This run uses the IHP SG13G2 PDK with a modified .lib file. The gates' delay, capacitance and power values were changed, so the results differ from those of the original IHP SG13G2. The other PDK files (.lef, .gds, wire RC) are unchanged.

`config.mk`:
```
export PLATFORM = ihp-sg13g2
export DESIGN_NAME = match_sequencer
export DESIGN_NICKNAME = d
export VERILOG_FILES = /design/src/rtl/match_sequencer.sv
export SDC_FILE = /design/constraint.sdc
export NUM_CORES = 1
export LEC_CHECK = 0
export BUFFER_PORTS_ARGS = -buffer_cell sg13g2_buf_4
export CAP_MARGIN = 20
export CORE_UTILIZATION = 51
export CTS_BUF_LIST = sg13g2_buf_4 sg13g2_buf_8
export DETAILED_ROUTE_END_ITERATION = 12
export LIB_FILES = /design/modified/sg13g2_stdcell_typ_1p20V_25C.lib
export PLACE_DENSITY_LB_ADDON = 0.3
export SYNTH_ARGS = -nofsm -noshare
export SYNTH_HDL_FRONTEND = slang
export SYNTH_SLANG_ARGS = --single-unit
export TNS_END_PERCENT = 20
```
`constraint.sdc`:
```
create_clock -name Clk -period 1.5 [get_ports Clk]
set_clock_uncertainty 0.2 [all_clocks]
set_input_delay 0.075 -clock Clk [delete_from_list [all_inputs] [get_ports Clk]]
set_output_delay 0.075 -clock Clk [all_outputs]
set_load 0.01 [all_outputs]
```
`src/rtl/match_sequencer.sv`:
```
// match_sequencer
// Match flow controller for the pong game: title screen, serve hold, rally,
// post-point pause, game over. Scores are kept as packed BCD for the display.
// Frame timing comes from rising edges of the VGA vertical sync.
// Build option: define MATCH_PAUSE_EN to add the PAUSE state (P key toggles).
module match_sequencer #(
    parameter int WIN_SCORE    = 11,
    parameter int SERVE_FRAMES = 60,
    parameter int POINT_FRAMES = 90
) (
    input  logic        Clk,
    input  logic        Reset_n,
    input  logic        frame_vs,
    input  logic [31:0] keycode,
    input  logic        point_p1,
    input  logic        point_p2,
    output logic        ball_hold,
    output logic        run,
    output logic        serve_dir,
    output logic [7:0]  score1,
    output logic [7:0]  score2,
    output logic [1:0]  Display,
    output logic        winner
);

    localparam logic [7:0] KEY_START  = 8'h2C;
    localparam logic [7:0] WIN_BCD    = 8'(((WIN_SCORE / 10) % 10) * 16 + (WIN_SCORE % 10));
    localparam logic [7:0] SERVE_CNT  = 8'(SERVE_FRAMES);
    localparam logic [7:0] POINT_CNT  = 8'(POINT_FRAMES);
    localparam logic [1:0] DISP_TITLE = 2'd0;
    localparam logic [1:0] DISP_PLAY  = 2'd1;
    localparam logic [1:0] DISP_OVER  = 2'd2;

`ifdef MATCH_PAUSE_EN
    localparam logic [7:0] KEY_PAUSE  = 8'h13;
    localparam logic [1:0] DISP_PAUSE = 2'd3;

    typedef enum logic [2:0] {
        S_IDLE, S_SERVE, S_RALLY, S_POINT, S_OVER, S_PAUSE
    } state_t;
`else
    typedef enum logic [2:0] {
        S_IDLE, S_SERVE, S_RALLY, S_POINT, S_OVER
    } state_t;
`endif

    // True when any of the four HID key slots holds the given code.
    function automatic logic key_present(input logic [31:0] kc, input logic [7:0] code);
        logic hit;
        hit = 1'b0;
        for (int b = 0; b < 4; b++)
            if (kc[8*b +: 8] == code) hit = 1'b1;
        return hit;
    endfunction

    // Packed-BCD increment that sticks at 99.
    function automatic logic [7:0] bcd_inc(input logic [7:0] v);
        logic [7:0] res;
        if (v == 8'h99)
            res = v;
        else if (v[3:0] == 4'd9)
            res = {v[7:4] + 4'd1, 4'd0};
        else
            res = {v[7:4], v[3:0] + 4'd1};
        return res;
    endfunction

    logic       r_vs_s1, r_vs_s2, r_vs_d;
    logic       w_tick;
    logic       w_start_now, r_start_prev, r_start_arm, w_start_press;
    state_t     r_state;
    logic [7:0] r_cnt;
    logic       r_ball_hold, r_run, r_serve_dir, r_winner;
    logic [7:0] r_score1, r_score2;
    logic [1:0] r_display;

`ifdef MATCH_PAUSE_EN
    logic       w_pause_now, r_pause_prev, r_pause_arm, w_pause_press;
    state_t     r_save_state;
    logic [7:0] r_save_cnt;
`endif

    // Bring vsync into the Clk domain and keep one older sample for edge detect.
    always_ff @(posedge Clk or negedge Reset_n) begin
        if (!Reset_n) begin
            r_vs_s1 <= 1'b0;
            r_vs_s2 <= 1'b0;
            r_vs_d  <= 1'b0;
        end else begin
            r_vs_s1 <= frame_vs;
            r_vs_s2 <= r_vs_s1;
            r_vs_d  <= r_vs_s2;
        end
    end

    assign w_tick      = r_vs_s2 & ~r_vs_d;
    assign w_start_now = key_present(keycode, KEY_START);
    // The arm bit only sets once the key has been seen released, so a key
    // held through reset never counts as a fresh press.
    assign w_start_press = w_start_now & ~r_start_prev & r_start_arm;

`ifdef MATCH_PAUSE_EN
    assign w_pause_now   = key_present(keycode, KEY_PAUSE);
    assign w_pause_press = w_pause_now & ~r_pause_prev & r_pause_arm;
`endif

    // Key history for press edge detection.
    always_ff @(posedge Clk or negedge Reset_n) begin
        if (!Reset_n) begin
            r_start_prev <= 1'b0;
            r_start_arm  <= 1'b0;
`ifdef MATCH_PAUSE_EN
            r_pause_prev <= 1'b0;
            r_pause_arm  <= 1'b0;
`endif
        end else begin
            r_start_prev <= w_start_now;
            if (!w_start_now) r_start_arm <= 1'b1;
`ifdef MATCH_PAUSE_EN
            r_pause_prev <= w_pause_now;
            if (!w_pause_now) r_pause_arm <= 1'b1;
`endif
        end
    end

    // Match state machine; every output is updated together with the state.
    always_ff @(posedge Clk or negedge Reset_n) begin
        if (!Reset_n) begin
            r_state     <= S_IDLE;
            r_cnt       <= '0;
            r_ball_hold <= 1'b1;
            r_run       <= 1'b0;
            r_serve_dir <= 1'b1;
            r_score1    <= '0;
            r_score2    <= '0;
            r_display   <= DISP_TITLE;
            r_winner    <= 1'b0;
`ifdef MATCH_PAUSE_EN
            r_save_state <= S_IDLE;
            r_save_cnt   <= '0;
`endif
        end else begin
            case (r_state)
                S_IDLE: begin
                    if (w_start_press) begin
                        r_score1    <= '0;
                        r_score2    <= '0;
                        r_serve_dir <= 1'b1;
                        r_state     <= S_SERVE;
                        r_cnt       <= SERVE_CNT;
                        r_display   <= DISP_PLAY;
                        r_ball_hold <= 1'b1;
                        r_run       <= 1'b1;
                    end
                end
                S_SERVE: begin
`ifdef MATCH_PAUSE_EN
                    if (w_pause_press) begin
                        r_save_state <= S_SERVE;
                        r_save_cnt   <= r_cnt;
                        r_state      <= S_PAUSE;
                        r_display    <= DISP_PAUSE;
                        r_run        <= 1'b0;
                    end else
`endif
                    if (w_tick) begin
                        // The tick that takes the count to zero releases the ball.
                        if (r_cnt <= 8'd1) begin
                            r_cnt       <= '0;
                            r_state     <= S_RALLY;
                            r_ball_hold <= 1'b0;
                        end else begin
                            r_cnt <= r_cnt - 8'd1;
                        end
                    end
                end
                S_RALLY: begin
                    // A point beats a simultaneous pause press so no point is lost.
                    if (point_p1 || point_p2) begin
                        if (point_p1 && !point_p2) begin
                            r_score1    <= bcd_inc(r_score1);
                            r_serve_dir <= 1'b1;
                        end else if (point_p2 && !point_p1) begin
                            r_score2    <= bcd_inc(r_score2);
                            r_serve_dir <= 1'b0;
                        end
                        r_state     <= S_POINT;
                        r_cnt       <= POINT_CNT;
                        r_ball_hold <= 1'b1;
                        r_run       <= 1'b0;
                    end
`ifdef MATCH_PAUSE_EN
                    else if (w_pause_press) begin
                        r_save_state <= S_RALLY;
                        r_save_cnt   <= r_cnt;
                        r_state      <= S_PAUSE;
                        r_display    <= DISP_PAUSE;
                        r_run        <= 1'b0;
                    end
`endif
                end
                S_POINT: begin
                    if (w_tick) begin
                        if (r_cnt <= 8'd1) begin
                            r_cnt <= '0;
                            if (r_score1 == WIN_BCD || r_score2 == WIN_BCD) begin
                                r_state   <= S_OVER;
                                r_display <= DISP_OVER;
                                r_winner  <= (r_score1 == WIN_BCD) ? 1'b0 : 1'b1;
                            end else begin
                                r_state <= S_SERVE;
                                r_cnt   <= SERVE_CNT;
                                r_run   <= 1'b1;
                            end
                        end else begin
                            r_cnt <= r_cnt - 8'd1;
                        end
                    end
                end
                S_OVER: begin
                    if (w_start_press) begin
                        r_score1    <= '0;
                        r_score2    <= '0;
                        r_serve_dir <= ~r_winner;
                        r_state     <= S_SERVE;
                        r_cnt       <= SERVE_CNT;
                        r_display   <= DISP_PLAY;
                        r_ball_hold <= 1'b1;
                        r_run       <= 1'b1;
                    end
                end
`ifdef MATCH_PAUSE_EN
                S_PAUSE: begin
                    // ball_hold was left as it was on entry, so only the
                    // play display and motion enable need restoring.
                    if (w_pause_press) begin
                        r_state   <= r_save_state;
                        r_cnt     <= r_save_cnt;
                        r_display <= DISP_PLAY;
                        r_run     <= 1'b1;
                    end
                end
`endif
                default: begin
                    r_state     <= S_IDLE;
                    r_cnt       <= '0;
                    r_ball_hold <= 1'b1;
                    r_run       <= 1'b0;
                    r_display   <= DISP_TITLE;
                end
            endcase
        end
    end

    assign ball_hold = r_ball_hold;
    assign run       = r_run;
    assign serve_dir = r_serve_dir;
    assign score1    = r_score1;
    assign score2    = r_score2;
    assign Display   = r_display;
    assign winner    = r_winner;

endmodule

```
`ihp-sg13g2_excerpts/config.mk`:
```
# Excerpt of ihp-sg13g2/config.mk
# The design's config.mk overrides what is set with ?=.
export DONT_USE_CELLS += \
sg13g2_lgcp_1 \
sg13g2_sighold \
sg13g2_slgcp_1 \
sg13g2_dfrbp_2
export IO_PLACER_V ?= Metal2
export IO_PLACER_H ?= Metal3
export CORE_MARGIN ?= 17.5
export PLACE_DENSITY ?= 0.65
export MIN_ROUTING_LAYER    ?= Metal2
export MAX_ROUTING_LAYER    ?= Metal5
```
`ihp-sg13g2_excerpts/tech.lef`:
```
# Excerpt of ihp-sg13g2/lef/sg13g2_tech.lef
LAYER Metal2
  TYPE ROUTING ;
  DIRECTION VERTICAL ;
  PITCH 0.48 ;
  WIDTH 0.20 ;
END Metal2
LAYER Metal3
  TYPE ROUTING ;
  DIRECTION HORIZONTAL ;
  PITCH 0.42 ;
  WIDTH 0.20 ;
END Metal3
LAYER Metal4
  TYPE ROUTING ;
  DIRECTION VERTICAL ;
  PITCH 0.48 ;
  WIDTH 0.20 ;
END Metal4
LAYER Metal5
  TYPE ROUTING ;
  DIRECTION HORIZONTAL ;
  PITCH 0.42 ;
  WIDTH 0.20 ;
END Metal5
# Excerpt of ihp-sg13g2/lef/sg13g2_stdcell.lef
SITE CoreSite
  CLASS CORE ;
  SIZE 0.48 BY 3.78 ;
END CoreSite
```
`ihp-sg13g2_excerpts/setRC.tcl`:
```
# Excerpt of ihp-sg13g2/setRC.tcl
# Resistance in kohm and capacitance in pF, per um of wire. Final timing uses extracted values instead.
set_layer_rc -layer Metal2 -resistance 2.53519E-03 -capacitance 1.69121E-04
set_layer_rc -layer Metal3 -resistance 1.54329E-03 -capacitance 1.82832E-04
set_layer_rc -layer Metal4 -resistance 6.31424E-04 -capacitance 1.66454E-04
set_layer_rc -layer Metal5 -resistance 6.84051E-04 -capacitance 8.57431E-05
set_wire_rc -signal -resistance 2.07259E-03 -capacitance 1.73072E-04
set_wire_rc -clock -resistance 2.48603E-03 -capacitance 1.44812E-04
```
`ihp-sg13g2_excerpts/modified/cells.lib`:
```
/* modified .lib: these are not the original PDK's values */
/* An excerpt, not the whole library; the values are the modified ones that the flow read. Cells:
   for some kinds of gate, the type with the most instances after synthesis of the first run. It
   also covers part of the worst setup path after synthesis of the first run. Delay tables are given
   for some arcs of that path, cut to the rows and columns near its slews and loads. Of an arc's
   conditions, only those that set its delay on the path are kept. Further tables are examples, with
   their first few index points only. Everything else is left out. */
/* /design/modified/sg13g2_stdcell_typ_1p20V_25C.lib (modified) */
library (sg13g2_stdcell_typ_1p20V_25C) {
  delay_model : table_lookup;
  capacitive_load_unit (1,pf);
  leakage_power_unit : "1pW";
  time_unit : "1ns";
  voltage_unit : "1V";
  input_threshold_pct_fall : 50;
  input_threshold_pct_rise : 50;
  nom_voltage : 1.2;
  output_threshold_pct_fall : 50;
  output_threshold_pct_rise : 50;
  slew_lower_threshold_pct_fall : 20;
  slew_lower_threshold_pct_rise : 20;
  slew_upper_threshold_pct_fall : 80;
  slew_upper_threshold_pct_rise : 80;
  power_lut_template (POWER_7x7ds1) {
    variable_1 : input_transition_time;
    variable_2 : total_output_net_capacitance;
  }
  lu_table_template (TIMING_DELAY_7x7ds1) {
    variable_1 : input_net_transition;
    variable_2 : total_output_net_capacitance;
  }
  power_lut_template (passive_POWER_7x1ds1) {
    variable_1 : input_transition_time;
  }
  cell (sg13g2_a21oi_1) {
    area : 9.072;
    cell_leakage_power : 85.8578;
    pin (Y) {
      direction : "output";
      function : "!((A1*A2)+B1)";
    }
    pin (A1) {
      direction : "input";
      capacitance : 0.00247141;
    }
    pin (A2) {
      direction : "input";
      capacitance : 0.00250058;
    }
    pin (B1) {
      direction : "input";
      capacitance : 0.0023602;
    }
  }
  cell (sg13g2_a221oi_1) {
    area : 14.5152;
    pin (Y) {
      direction : "output";
      function : "!((A1*A2)+(B1*B2)+C1)";
      timing () {
        related_pin : "B1";
        timing_sense : negative_unate;
        timing_type : combinational;
        when : "(A1 * !A2 * B2 * !C1)";
        cell_rise (TIMING_DELAY_7x7ds1) {
          index_1 ("0.0186, 0.0966, 0.174");
          index_2 ("0.001, 0.0234, 0.039");
          values ( \
            "0.0658506, 0.2044, 0.299313", \
            "0.0842524, 0.224906, 0.32023", \
            "0.0976943, 0.242823, 0.338387" \
          );
        }
      }
    }
    pin (A1) {
      direction : "input";
      capacitance : 0.00243257;
    }
    pin (A2) {
      direction : "input";
      capacitance : 0.00246203;
    }
    pin (B1) {
      direction : "input";
      capacitance : 0.00239811;
    }
    pin (B2) {
      direction : "input";
      capacitance : 0.00247688;
    }
    pin (C1) {
      direction : "input";
      capacitance : 0.00234184;
    }
  }
  cell (sg13g2_and2_1) {
    area : 9.072;
    cell_leakage_power : 78.4377;
    pin (X) {
      direction : "output";
      function : "(A*B)";
      timing () {
        related_pin : "B";
        timing_sense : positive_unate;
        timing_type : combinational;
        cell_rise (TIMING_DELAY_7x7ds1) {
          index_1 ("0.0966, 0.174");
          index_2 ("0.001, 0.0234, 0.039");
          values ( \
            "0.0804078, 0.135417, 0.169897", \
            "0.0970594, 0.153015, 0.18754" \
          );
        }
      }
    }
    pin (A) {
      direction : "input";
      capacitance : 0.00272054;
    }
    pin (B) {
      direction : "input";
      capacitance : 0.00271365;
    }
  }
  cell (sg13g2_buf_2) {
    area : 9.072;
    cell_leakage_power : 107.112;
    pin (X) {
      direction : "output";
      function : "A";
    }
    pin (A) {
      direction : "input";
      capacitance : 0.00256687;
    }
  }
  cell (sg13g2_buf_8) {
    area : 23.5872;
    pin (X) {
      direction : "output";
      function : "A";
      timing () {
        related_pin : "A";
        timing_sense : positive_unate;
        timing_type : combinational;
        cell_rise (TIMING_DELAY_7x7ds1) {
          index_1 ("0.0186, 0.0966");
          index_2 ("0.001, 0.1872");
          values ( \
            "0.0391093, 0.0900977", \
            "0.0655749, 0.117387" \
          );
        }
      }
    }
    pin (A) {
      direction : "input";
      capacitance : 0.00839446;
    }
  }
  cell (sg13g2_dfrbpq_1) {
    area : 48.9888;
    cell_leakage_power : 260.363;
    pin (Q) {
      direction : "output";
      function : "IQ";
      timing () {
        related_pin : "CLK";
        timing_sense : non_unate;
        timing_type : rising_edge;
        cell_rise (TIMING_DELAY_7x7ds1) {
          index_1 ("0.0186, 0.0966, 0.174");
          index_2 ("0.001, 0.0234, 0.039");
          values ( \
            "0.126613, 0.17946, 0.214546", \
            "0.157045, 0.210359, 0.245539", \
            "0.177837, 0.231053, 0.266224" \
          );
        }
      }
    }
    pin (CLK) {
      direction : "input";
      capacitance : 0.00276968;
      internal_power () {
        rise_power (passive_POWER_7x1ds1) {
          index_1 ("0.0186, 0.0966");
          values ( \
            "0.0141399, 0.0136454" \
          );
        }
      }
    }
    pin (D) {
      direction : "input";
      capacitance : 0.00141962;
    }
    pin (RESET_B) {
      direction : "input";
      capacitance : 0.00508666;
    }
    ff (IQ,IQN) {
      clear : "RESET_B'";
      clocked_on : "CLK";
      next_state : "D";
    }
  }
  cell (sg13g2_inv_1) {
    area : 5.4432;
    cell_leakage_power : 29.6115;
    pin (Y) {
      direction : "output";
      function : "!(A)";
      timing () {
        related_pin : "A";
        timing_sense : negative_unate;
        timing_type : combinational;
        cell_rise (TIMING_DELAY_7x7ds1) {
          index_1 ("0.0186, 0.0966, 0.174");
          index_2 ("0.001, 0.0234");
          values ( \
            "0.0246776, 0.101876", \
            "0.0478001, 0.152855", \
            "0.0593512, 0.193236" \
          );
        }
      }
    }
    pin (A) {
      direction : "input";
      capacitance : 0.00283878;
    }
  }
  cell (sg13g2_mux2_1) {
    area : 18.144;
    cell_leakage_power : 125.633;
    pin (X) {
      direction : "output";
      function : "(!S*A0)+(S*A1)";
      timing () {
        related_pin : "A0";
        timing_sense : positive_unate;
        timing_type : combinational;
        cell_rise (TIMING_DELAY_7x7ds1) {
          index_1 ("0.0186, 0.0966");
          index_2 ("0.001, 0.0234");
          values ( \
            "0.0513233, 0.0972002", \
            "0.0743939, 0.120487" \
          );
        }
      }
    }
    pin (A0) {
      direction : "input";
      capacitance : 0.00297519;
    }
    pin (A1) {
      direction : "input";
      capacitance : 0.00308653;
    }
    pin (S) {
      direction : "input";
      capacitance : 0.00540383;
    }
  }
  cell (sg13g2_nand2_1) {
    area : 7.2576;
    cell_leakage_power : 59.3093;
    pin (Y) {
      direction : "output";
      function : "!(A*B)";
    }
    pin (A) {
      direction : "input";
      capacitance : 0.00291479;
    }
    pin (B) {
      direction : "input";
      capacitance : 0.0030079;
    }
  }
  cell (sg13g2_nand3_1) {
    area : 9.072;
    pin (Y) {
      direction : "output";
      function : "!(A*B*C)";
      timing () {
        related_pin : "B";
        timing_sense : negative_unate;
        timing_type : combinational;
        cell_rise (TIMING_DELAY_7x7ds1) {
          index_1 ("0.0186, 0.0966");
          index_2 ("0.001, 0.0234, 0.039");
          values ( \
            "0.0242205, 0.0763381, 0.111866", \
            "0.0467785, 0.111867, 0.148354" \
          );
        }
      }
    }
    pin (A) {
      direction : "input";
      capacitance : 0.00290857;
    }
    pin (B) {
      direction : "input";
      capacitance : 0.00303958;
    }
    pin (C) {
      direction : "input";
      capacitance : 0.00300896;
    }
  }
  cell (sg13g2_nor2_1) {
    area : 7.2576;
    cell_leakage_power : 29.8525;
    pin (Y) {
      direction : "output";
      function : "!(A+B)";
      internal_power () {
        related_pin : "B";
        rise_power (POWER_7x7ds1) {
          index_1 ("0.0186, 0.0966");
          index_2 ("0.001, 0.0234, 0.039");
          values ( \
            "0.00171762, 0.00203889, 0.00204082", \
            "0.00165348, 0.00184412, 0.00187143" \
          );
        }
      }
    }
    pin (A) {
      direction : "input";
      capacitance : 0.00322312;
    }
    pin (B) {
      direction : "input";
      capacitance : 0.0030942;
    }
  }
  cell (sg13g2_nor2b_2) {
    area : 12.7008;
    pin (Y) {
      direction : "output";
      function : "!(A+!B_N)";
      timing () {
        related_pin : "B_N";
        timing_sense : positive_unate;
        timing_type : combinational;
        cell_rise (TIMING_DELAY_7x7ds1) {
          index_1 ("0.0186, 0.0966");
          index_2 ("0.001, 0.0468");
          values ( \
            "0.080914, 0.220401", \
            "0.120082, 0.259691" \
          );
        }
      }
    }
    pin (A) {
      direction : "input";
      capacitance : 0.00601195;
    }
    pin (B_N) {
      direction : "input";
      capacitance : 0.0028413;
    }
  }
  cell (sg13g2_o21ai_1) {
    area : 9.072;
    cell_leakage_power : 64.5864;
    pin (Y) {
      direction : "output";
      function : "!((A1+A2)*B1)";
      timing () {
        related_pin : "A1";
        timing_sense : negative_unate;
        timing_type : combinational;
        cell_rise (TIMING_DELAY_7x7ds1) {
          index_1 ("0.0186, 0.0966, 0.174");
          index_2 ("0.001, 0.0234");
          values ( \
            "0.062831, 0.210209", \
            "0.0896274, 0.24067", \
            "0.107051, 0.266739" \
          );
        }
      }
      internal_power () {
        related_pin : "B1";
        rise_power (POWER_7x7ds1) {
          index_1 ("0.0186, 0.0966, 0.174");
          index_2 ("0.001, 0.0234");
          values ( \
            "0.00191602, 0.00249704", \
            "0.0017425, 0.00223001", \
            "0.00191025, 0.00206635" \
          );
        }
      }
    }
    pin (A1) {
      direction : "input";
      capacitance : 0.00310183;
    }
    pin (A2) {
      direction : "input";
      capacitance : 0.00307335;
    }
    pin (B1) {
      direction : "input";
      capacitance : 0.00295286;
    }
  }
  cell (sg13g2_or4_1) {
    area : 14.5152;
    cell_leakage_power : 89.3585;
    pin (X) {
      direction : "output";
      function : "(A+B+C+D)";
      timing () {
        related_pin : "A";
        timing_sense : positive_unate;
        timing_type : combinational;
        cell_rise (TIMING_DELAY_7x7ds1) {
          index_1 ("0.0186, 0.0966");
          index_2 ("0.001, 0.0234");
          values ( \
            "0.0439075, 0.0891742", \
            "0.0719095, 0.117077" \
          );
        }
      }
    }
    pin (A) {
      direction : "input";
      capacitance : 0.00271724;
    }
    pin (B) {
      direction : "input";
      capacitance : 0.00262201;
    }
    pin (C) {
      direction : "input";
      capacitance : 0.00258761;
    }
    pin (D) {
      direction : "input";
      capacitance : 0.0025014;
    }
  }
}
```
(results with the modified .lib)
* Cells and area after synthesis of the first run, for the excerpt's cell types *
instances and area
  cell type                      number  area (um^2)
  dfrbpq_1                       38      1861.6
  o21ai_1                        29      263.1
  nor2_1                         28      203.2
  nand2_1                        22      159.7
  a21oi_1                        21      190.5
  inv_1                          16      87.1
  nand3_1                        12      108.9
  and2_1                         9       81.6
  mux2_1                         6       108.9
  a221oi_1                       5       72.6
  buf_2                          3       27.2
  buf_8                          2       47.2
  or4_1                          1       14.5
  nor2b_2                        1       12.7
  types not in the excerpt (18)  80      841.8
  all cells                      273     4080.5

* Cell delays on the worst setup path before layout of the first run *
No wires, ideal clock.

start of the path
  path type = flip-flop to flip-flop
  clock arrival at the launching flip-flop = 0.0000 ns

arcs
  cell type  timing arc  edge in and out  input slew (ns)  load (pF)  cell delay (ns)  arrival at the output (ns)
  dfrbpq_1   CLK->Q      rise->rise       0.0000           0.0085     0.1371           0.1371
  buf_8      A->X        rise->rise       0.0373           0.0261     0.0524           0.1895
  nor2b_2    B_N->Y      rise->rise       0.0191           0.0182     0.1334           0.3229
  and2_1     B->X        rise->rise       0.0968           0.0085     0.0990           0.4219
  buf_8      A->X        rise->rise       0.0398           0.0301     0.0543           0.4762
  nand2_2    A->Y        rise->fall       0.0205           0.0054     0.0312           0.5074
  a221oi_1   B1->Y       fall->rise       0.0342           0.0081     0.1138           0.6212
  buf_2      A->X        rise->rise       0.1177           0.0277     0.0993           0.7205
  nand4_1    B->Y        rise->fall       0.0485           0.0029     0.0793           0.7998
  nand3_1    B->Y        fall->rise       0.0654           0.0014     0.0388           0.8386

at the end point
  arrival time = 0.8386 ns
  data required time = 1.2046 ns
  slack = 0.3660 ns

(results with the modified .lib)
==> impl_metrics.ini, run 1 <==
[outcome]
outcome = complete, no violations

[yosys]
yosysTopAreaCellShare_pct = 45.62
ys_seq_elements = 38
yosys-top-cells-area = dfrbpq_1 46%, o21ai_1 6.4%, nor2_1 5.0%
syn_inst = 273
synth.top_cells.by_count = 38 x dfrbpq_1, 29 x o21ai_1, 28 x nor2_1
yosysUniqueCellTypes = 32
synth_seq_area_share_pct = 45.62
yosys_warnings = 1
ys.flop_type = dfrbpq_1
synthesis.area_um2 = 4081
syn_nets = 310
synth_area_leader_cell = dfrbpq_1
synth.most_common_cell = dfrbpq_1
avgSynthCellArea_um2 = 14.95

[setup_path]
crit_path_start_kind = register
reg2reg_depth = 6
arrival_ns = 1.15
critPathMaxStageDelay_ns = 0.22
worstPathRequired_ns = 1.35
worstPathCellList = nand2b_1 > nor3_1 > a22oi_1 > nand2b_1 > nor2_1 > mux2_1
crit_top_cell = nand2b_1
path_class = register to register
critPathSlowestCell = dfrbpq_1
crit_path_max_fanout = 8
end_kind = register

[grt]
antenna_found_initial = 0
grt_start_max_net_pins = 9
grt_pass1_wl_um = 14190
track_usage_pct = 8.108
grt_pass1_vias = 2294
grt_overflow = 0

[timing]
min_period_ns = 1.294
fmax_ghz = 0.7726
setup_violations = 0
final.setup.tns_ns = 0
slew_headroom_pct = 87.60
hold_viol_final = 0
fin_ws_ns = 0.2057
worstMarginPinSlew_ns = 0.3109
rsz0062_at_grt = false
drv_fanout = 0
post-route-period-util_pct = 86.29
slew_viol_final = 0

[clock_network]
h-tree-depth = 3
cts_tree = done
insertion_delay_ns = 0.15
clock_sinks = 38
cts_root_buffer = buf_4
post-cts-setup-buffer-count = 0
cts_buffer_depth = 2
cts_inserted_buffers = 9
clk_pin_slew_ns = 0.03

[power_and_ir_drop]
leakage_nw = 104.4
fin_total_pwr_w = 0.003387
power_density_nw_per_um2 = 645.5
ir_worst_vdd_mv = 6.651

[layout]
fillers = 382
nNetsFinal = 401
final_area_um2 = 5247
insertedDiodeCount = 0
drive_above_1_share_pct = 20.60
synthToLayoutAreaGrowth_pct = 28.59

[routing]
drt_iter0_markers = 99
drc = 0
vias_per_cell = 6.124
vias = 2229
antenna_left = 0
wl_per_cell_um = 24.23
drtPass1Iterations = 4
drt_wl_total_um = 8821

[floorplanning]
die-area_um2 = 15490
nWellTaps = 0
die_h_um = 124.5
start_util_pct = 52.86
ios = 59
row_count = 23
fp.dieW_um = 124.5
core_area_um2 = 7720

[placed_design]
gp_congestion = 0.5917
post-dp-hpwl_um = 6888
port_buffers = 58
place_area_um2 = 5000
place_ws_ns = 0.1094

[hold_path]
hold_depth = 5
hp-class = primary input to register

[job]
drv_cap = 0
layer usage:
metal | track usage [%] | wire (um)
Metal5 | 0 | 0
Metal4 | 0 | 338
Metal3 | 13.26 | 4128
Metal2 | 19.99 | 4354
through the flow:
step                      utilization, %  std cells  hold WS (ns)
after detailed placement           64.77        347      -0.05773
final                              67.97        364       0.02385
after global routing               67.97        364       0.03361
after floorplan                        -        273      -0.09889
after global placement             64.77        347      -0.05767
after CTS                          67.87        364      0.009375
worst paths after layout:
check	to	from	slack [ns]
max reg2reg	winner	score2[0]	0.21
min in group asynchronous	score2[3]	Reset_n	0.13
min	score2[4]	point_p1	0.02
max in group asynchronous	winner	Reset_n	0.67
min reg2reg	r_start_arm	r_start_arm	0.03
max	winner	score2[0]	0.21
placed cells by master (no fill, tap or decap):
| cell | n |
|---|---|
| a21o_1 | 10 |
| a21oi_1 | 21 |
| a21oi_2 | 2 |
| a221oi_1 | 5 |
| a22oi_1 | 3 |
| and2_1 | 9 |
| and3_1 | 1 |
| and4_1 | 1 |
| buf_1 | 23 |
| buf_4 | 67 |
| dfrbpq_1 | 38 |
| dlygate4sd3_1 | 6 |
| inv_1 | 18 |
| inv_4 | 1 |
| mux2_1 | 6 |
| nand2_1 | 22 |
| nand2_2 | 1 |
| nand2b_1 | 17 |
| nand3_1 | 12 |
| nand3b_1 | 2 |
| nand4_1 | 6 |
| nor2_1 | 28 |
| nor2b_1 | 12 |
| nor2b_2 | 1 |
| nor3_1 | 10 |
| nor3_2 | 2 |
| nor4_1 | 7 |
| nor4_2 | 1 |
| o21ai_1 | 29 |
| or2_1 | 1 |
| or3_1 | 1 |
| or4_1 | 1 |
worst max-delay path: cells and delay by family (launching register included):
kind               cells  cell delay, ns
AOI/OAI and AO/OA      1            0.12
DFF                    1            0.22
muxes                  1            0.12
and+or+nand+nor        4            0.55
power by group:
part	internal (W)	switching (W)	total (W)
Sequential	0.00204	0.000119	0.00215
Clock	0.000266	0.000235	0.000501
Combinational	0.000384	0.000347	0.000731
Total	0.00268	0.000702	0.00339
repair_timing:
| action | CTS | global route |
|---|---|---|
| hold buffers | 6 | 0 |
| resized for setup | 0 | 1 |
| hold endpoints to repair | 9 | 0 |
| endpoints found under the setup margin | 0 | 1 |
final cells by class:
type,instances,area [um^2],share of cell area [%]
Clock buffer,9,130.6,2.490
Clock inverter,2,10.89,0.2075
Inverter,17,97.98,1.867
Multi-Input combinational cell,211,2039,38.87
Sequential cell,38,1862,35.48
Timing Repair Buffer,87,1107,21.09
cell families after synthesis:
kind of cell    count (synthesis)  synth area share, %
flops                          38                45.62
buf+inv                        24                4.580
mux                             6                2.668
simple gates                  135                29.61
compound gates                 70                17.52
state kept, by name (all words and copies together), names as in the netlist:
name          flops
r_vs_d            1
Display           2
r_start_prev      1
score1            8
r_cnt             8
r_start_arm       1
r_vs_s1           1
ball_hold         1
run               1
r_state           3
serve_dir         1
score2            8
r_vs_s2           1
winner            1
(Power assumes the default switching activity.)
==> run 2: changes to the inputs <==
--- a/config.mk
+++ b/config.mk
@@ -5,10 +5,11 @@
 export SDC_FILE = /design/constraint.sdc
 export NUM_CORES = 1
 export LEC_CHECK = 0
-export BUFFER_PORTS_ARGS = -buffer_cell sg13g2_buf_4
+export BUFFER_PORTS_ARGS = -buffer_cell sg13g2_buf_2
 export CAP_MARGIN = 20
 export CORE_UTILIZATION = 51
 export CTS_BUF_LIST = sg13g2_buf_4 sg13g2_buf_8
+export CTS_CLUSTER_SIZE = 8
 export DETAILED_ROUTE_END_ITERATION = 12
 export LIB_FILES = /design/modified/sg13g2_stdcell_typ_1p20V_25C.lib
 export PLACE_DENSITY_LB_ADDON = 0.3
(results with the modified .lib)
==> impl_metrics.ini, run 2 (same netlist as run 1, synthesis figures left out) <==
[outcome]
outcome = complete, no violations

[timing]
worstMarginPinSlew_ns = 0.3137
min_period_ns = 1.351
final.setup.tns_ns = 0
post-route-period-util_pct = 90.04
drv_fanout = 0
hold_viol_final = 0
setup_violations = 0
fmax_ghz = 0.7404
holdWs_ns = 0.02702
slew_viol_final = 0
rsz0062_at_grt = false
slew_headroom_pct = 87.49

[power_and_ir_drop]
leakage_nw = 106.2
power_density_nw_per_um2 = 670.0
ir_worst_vdd_mv = 5.491
fin_total_pwr_w = 0.003315

[floorplanning]
nWellTaps = 0
ios = 59
die_h_um = 124.5
row_count = 23
core_area_um2 = 7720
die-area_um2 = 15490
fp.dieW_um = 124.5
start_util_pct = 52.86

[setup_path]
r2r-start = score2[1]
path_class = register to register
end_kind = register
cp-startpoint = score2[1]
worstPathRequired_ns = 1.35
crit_path_start_kind = register
crit_path_max_fanout = 8
arrival_ns = 1.20
reg2reg_depth = 7

[layout]
final_common_cell = buf_2
fillers = 431
final_cell_mix = 59 x buf_2, 38 x dfrbpq_1, 29 x o21ai_1, 28 x nor2_1, 25 x buf_1
drive_above_1_share_pct = 20.44
final_util_pct = 64.09
nNetsFinal = 404
synthToLayoutAreaGrowth_pct = 21.25
final_area_um2 = 4948
insertedDiodeCount = 0

[routing]
vias_per_cell = 5.951
wl_metal3_um = 3956
metal4_length_um = 185
drt_wl_total_um = 8280
vias = 2184
metal2_length_um = 4131
wl_per_cell_um = 22.56
drc = 0
drt_iter0_markers = 91
drtPass1Iterations = 4
antenna_left = 0

[clock_network]
clk_pin_slew_ns = 0.03
clock_sinks = 38
insertion_delay_ns = 0.15
cts_root_buffer = buf_4
cts_inserted_buffers = 9
post-cts-setup-buffer-count = 0
cts_resized = 0
cts_buffer_depth = 2
cts_tree = done
h-tree-depth = 3

[grt]
grt_pass1_wl_um = 13410
grt_overflow = 0
track_usage_pct = 7.664
grt_pass1_vias = 2197
grt_start_max_net_pins = 9
antenna_found_initial = 0

[hold_path]
hp-class = register to register
hold_depth = 1
hp-start = r_start_arm

[job]
drv_cap = 0

[placed_design]
place_area_um2 = 4708
port_buffers = 58
post-dp-hpwl_um = 6538
gp_congestion = 0.6010
==> run 2: cell types whose count changed in the layout (fill, tap and decap cells not counted) <==
cell	change
buf_1	+2
nor3_1	+1
buf_4	-58
buf_2	+59
nor3_2	-1
==> run 2: critical path, stage by stage (launching register included) <==
cell	delay [ns]
dfrbpq_1	0.18
nand2b_1	0.12
nor3_1	0.28
a21oi_2	0.14
a21oi_2	0.06
buf_1	0.12
o21ai_1	0.09
o21ai_1	0.04
==> run 2: stage by stage <==
stage / setup WS [ns] / cells
3_5_place_dp: 0.1697 / 350
5_1_grt: 0.04152 / 367
3_3_place_gp: 0.1986 / 350
2_1_floorplan: 0.3660 / 273
6_report: 0.1494 / 367
4_1_cts: 0.1626 / 367
==> run 2: per-layer routing <==
metal | global-route usage (%) | share of wire, %
Metal5 | 0 | 0.085
Metal4 | 0 | 2.2
Metal3 | 12.49 | 48
Metal2 | 18.96 | 50
==> run 2: final timing paths <==
| check | end | slack, ns |
|---|---|---|
| worst max register to register | score2[5] | 0.15 |
| max in group asynchronous | r_state[1] | 0.58 |
| worst min register to register | r_start_arm | 0.03 |
| worst max-delay path | score2[5] | 0.15 |
| min in group asynchronous | score2[0] | 0.14 |
| worst min-delay path | r_start_arm | 0.03 |
==> run 2: layout make-up <==
cell class	count	area (um^2)	area share, %
Multi-Input combinational cell	211	2032	41.07
Sequential cell	38	1862	37.62
Timing Repair Buffer	90	814.7	16.46
Clock buffer	9	130.6	2.640
Inverter	17	97.98	1.980
Clock inverter	2	10.89	0.2200
==> run 2: repair_timing <==
action,4_1_cts,5_1_grt
hold endpoints to repair,12,0
setup endpoints to repair,0,0
hold buffers,6,0
==> run 2: where the power goes <==
part,switching (W),total (W),internal (W)
Sequential,0.000105,0.00214,0.00204
Combinational,0.000351,0.000673,0.000322
Clock,0.000236,0.000502,0.000266
Total,0.000692,0.00332,0.00262
==> run 3: changes to the inputs <==
--- a/config.mk
+++ b/config.mk
@@ -7,12 +7,14 @@
 export LEC_CHECK = 0
 export BUFFER_PORTS_ARGS = -buffer_cell sg13g2_buf_2
 export CAP_MARGIN = 20
+export CORE_ASPECT_RATIO = 0.75
 export CORE_UTILIZATION = 51
 export CTS_BUF_LIST = sg13g2_buf_4 sg13g2_buf_8
 export CTS_CLUSTER_SIZE = 8
 export DETAILED_ROUTE_END_ITERATION = 12
 export LIB_FILES = /design/modified/sg13g2_stdcell_typ_1p20V_25C.lib
 export PLACE_DENSITY_LB_ADDON = 0.3
+export SKIP_CTS_REPAIR_TIMING = 1
 export SYNTH_ARGS = -nofsm -noshare
 export SYNTH_HDL_FRONTEND = slang
 export SYNTH_SLANG_ARGS = --single-unit
(results with the modified .lib)
==> impl_metrics.ini, run 3 (same netlist as run 1, synthesis figures left out) <==
[routing]
wl_per_cell_um = 22.61
drtPass1Iterations = 4
antenna_left = 0
drc = 0
vias = 2160
vias_per_cell = 5.950
drt_wl_total_um = 8206
drt_iter0_markers = 81

[clock_network]
cts_root_buffer = buf_4
insertion_delay_ns = 0.15
cts_inserted_buffers = 9
clk_pin_slew_ns = 0.03
h-tree-depth = 3
clock_sinks = 38
cts_buffer_depth = 2
cts_tree = done

[timing]
final.setup.tns_ns = 0
rsz0062_at_grt = false
post-route-period-util_pct = 83.83
drv_fanout = 0
hold_viol_final = 0
fmax_ghz = 0.7952
min_period_ns = 1.258
slew_headroom_pct = 86.81
slew_viol_final = 0
holdWs_ns = 0.008168
worstMarginPinSlew_ns = 0.3308
setup_violations = 0

[layout]
drive_above_1_share_pct = 20.39
final_common_cell = buf_2
insertedDiodeCount = 0
fin_cells = 363
nNetsFinal = 400
synthToLayoutAreaGrowth_pct = 20.05
final_util_pct = 63.08
final_cell_mix = 58 x buf_2, 38 x dfrbpq_1, 29 x o21ai_1, 28 x nor2_1, 24 x buf_1

[grt]
grt_overflow = 0
grt_start_max_net_pins = 9
antenna_found_initial = 0
track_usage_pct = 7.671
grt_pass1_wl_um = 13570
grt_pass1_vias = 2268

[floorplanning]
ios = 59
nWellTaps = 0
core_area_um2 = 7766
start_util_pct = 52.55
die-area_um2 = 15550
row_count = 20
die_h_um = 112.5
fp.dieW_um = 138.3

[setup_path]
crit_path_start_kind = register
crit_path_max_fanout = 8
worstPathRequired_ns = 1.36
arrival_ns = 1.11
reg2reg_slack_ns = 0.24
end_kind = register
path_class = register to register

[job]
drv_cap = 0

[outcome]
outcome = complete, no violations

[placed_design]
port_buffers = 58
gp_congestion = 0.4894
post-dp-hpwl_um = 6575
numPlacedInstances = 348

[hold_path]
hp-class = primary input to register

[power_and_ir_drop]
power_density_nw_per_um2 = 673.3
fin_total_pwr_w = 0.003298
leakage_nw = 109.8
ir_worst_vdd_mv = 10.34
run 3: cell count changes in the layout (fill, tap and decap cells not counted):
cell,delta
buf_2,-1
dlygate4sd3_1,-2
buf_1,-1
run 3: critical path: stages (launching register included):
cell and delay, ns:
dfrbpq_1 0.18, inv_1 0.07, buf_1 0.09, nor2_1 0.07, a221oi_1 0.09, o21ai_1 0.18, buf_1 0.12, nand3b_1 0.09
mux2_1 0.08
run 3: where the power goes:
group	internal [W]	switching [W]	total, W
logic	0.000313	0.000343	0.000656
clock network	0.000266	0.000224	0.000490
registers	0.00204	0.000117	0.00215
total	0.00261	0.000684	0.00330
run 3: final timing paths:
| kind | start | endpoint | cells past startpoint |
|---|---|---|---|
| setup / recovery | r_state[0] | r_cnt[5] | 8 |
| hold / removal | point_p1 | score2[4] | 5 |
| setup reg to reg | r_state[0] | r_cnt[5] | 8 |
| hold reg to reg | r_start_arm | r_start_arm | 1 |
| max in group asynchronous | Reset_n | score1[5] | 4 |
| min in group asynchronous | Reset_n | score2[5] | 2 |
run 3: metrics by stage:
| stage | area (um^2) | worst slack (ns) |
|---|---|---|
| floorplan | 4081 | 0.3660 |
| global placement | 4692 | 0.2045 |
| detailed placement | 4692 | 0.1847 |
| CTS | 4834 | 0.2498 |
| global route | 4899 | 0.1350 |
| finish | 4899 | 0.2425 |
run 3: cell type report:
type,count,area [um^2]
Fill cell,439,2867
Multi-Input combinational cell,211,2032
Sequential cell,38,1862
Timing Repair Buffer,86,765.7
Clock buffer,9,130.6
Inverter,17,97.98
Clock inverter,2,10.89
run 3: metal layers:
layer   global-route usage (%)  wire length [um]
Metal3                   12.15              3681
Metal5                       0                 0
Metal2                   19.64              4362
Metal4                       0               162
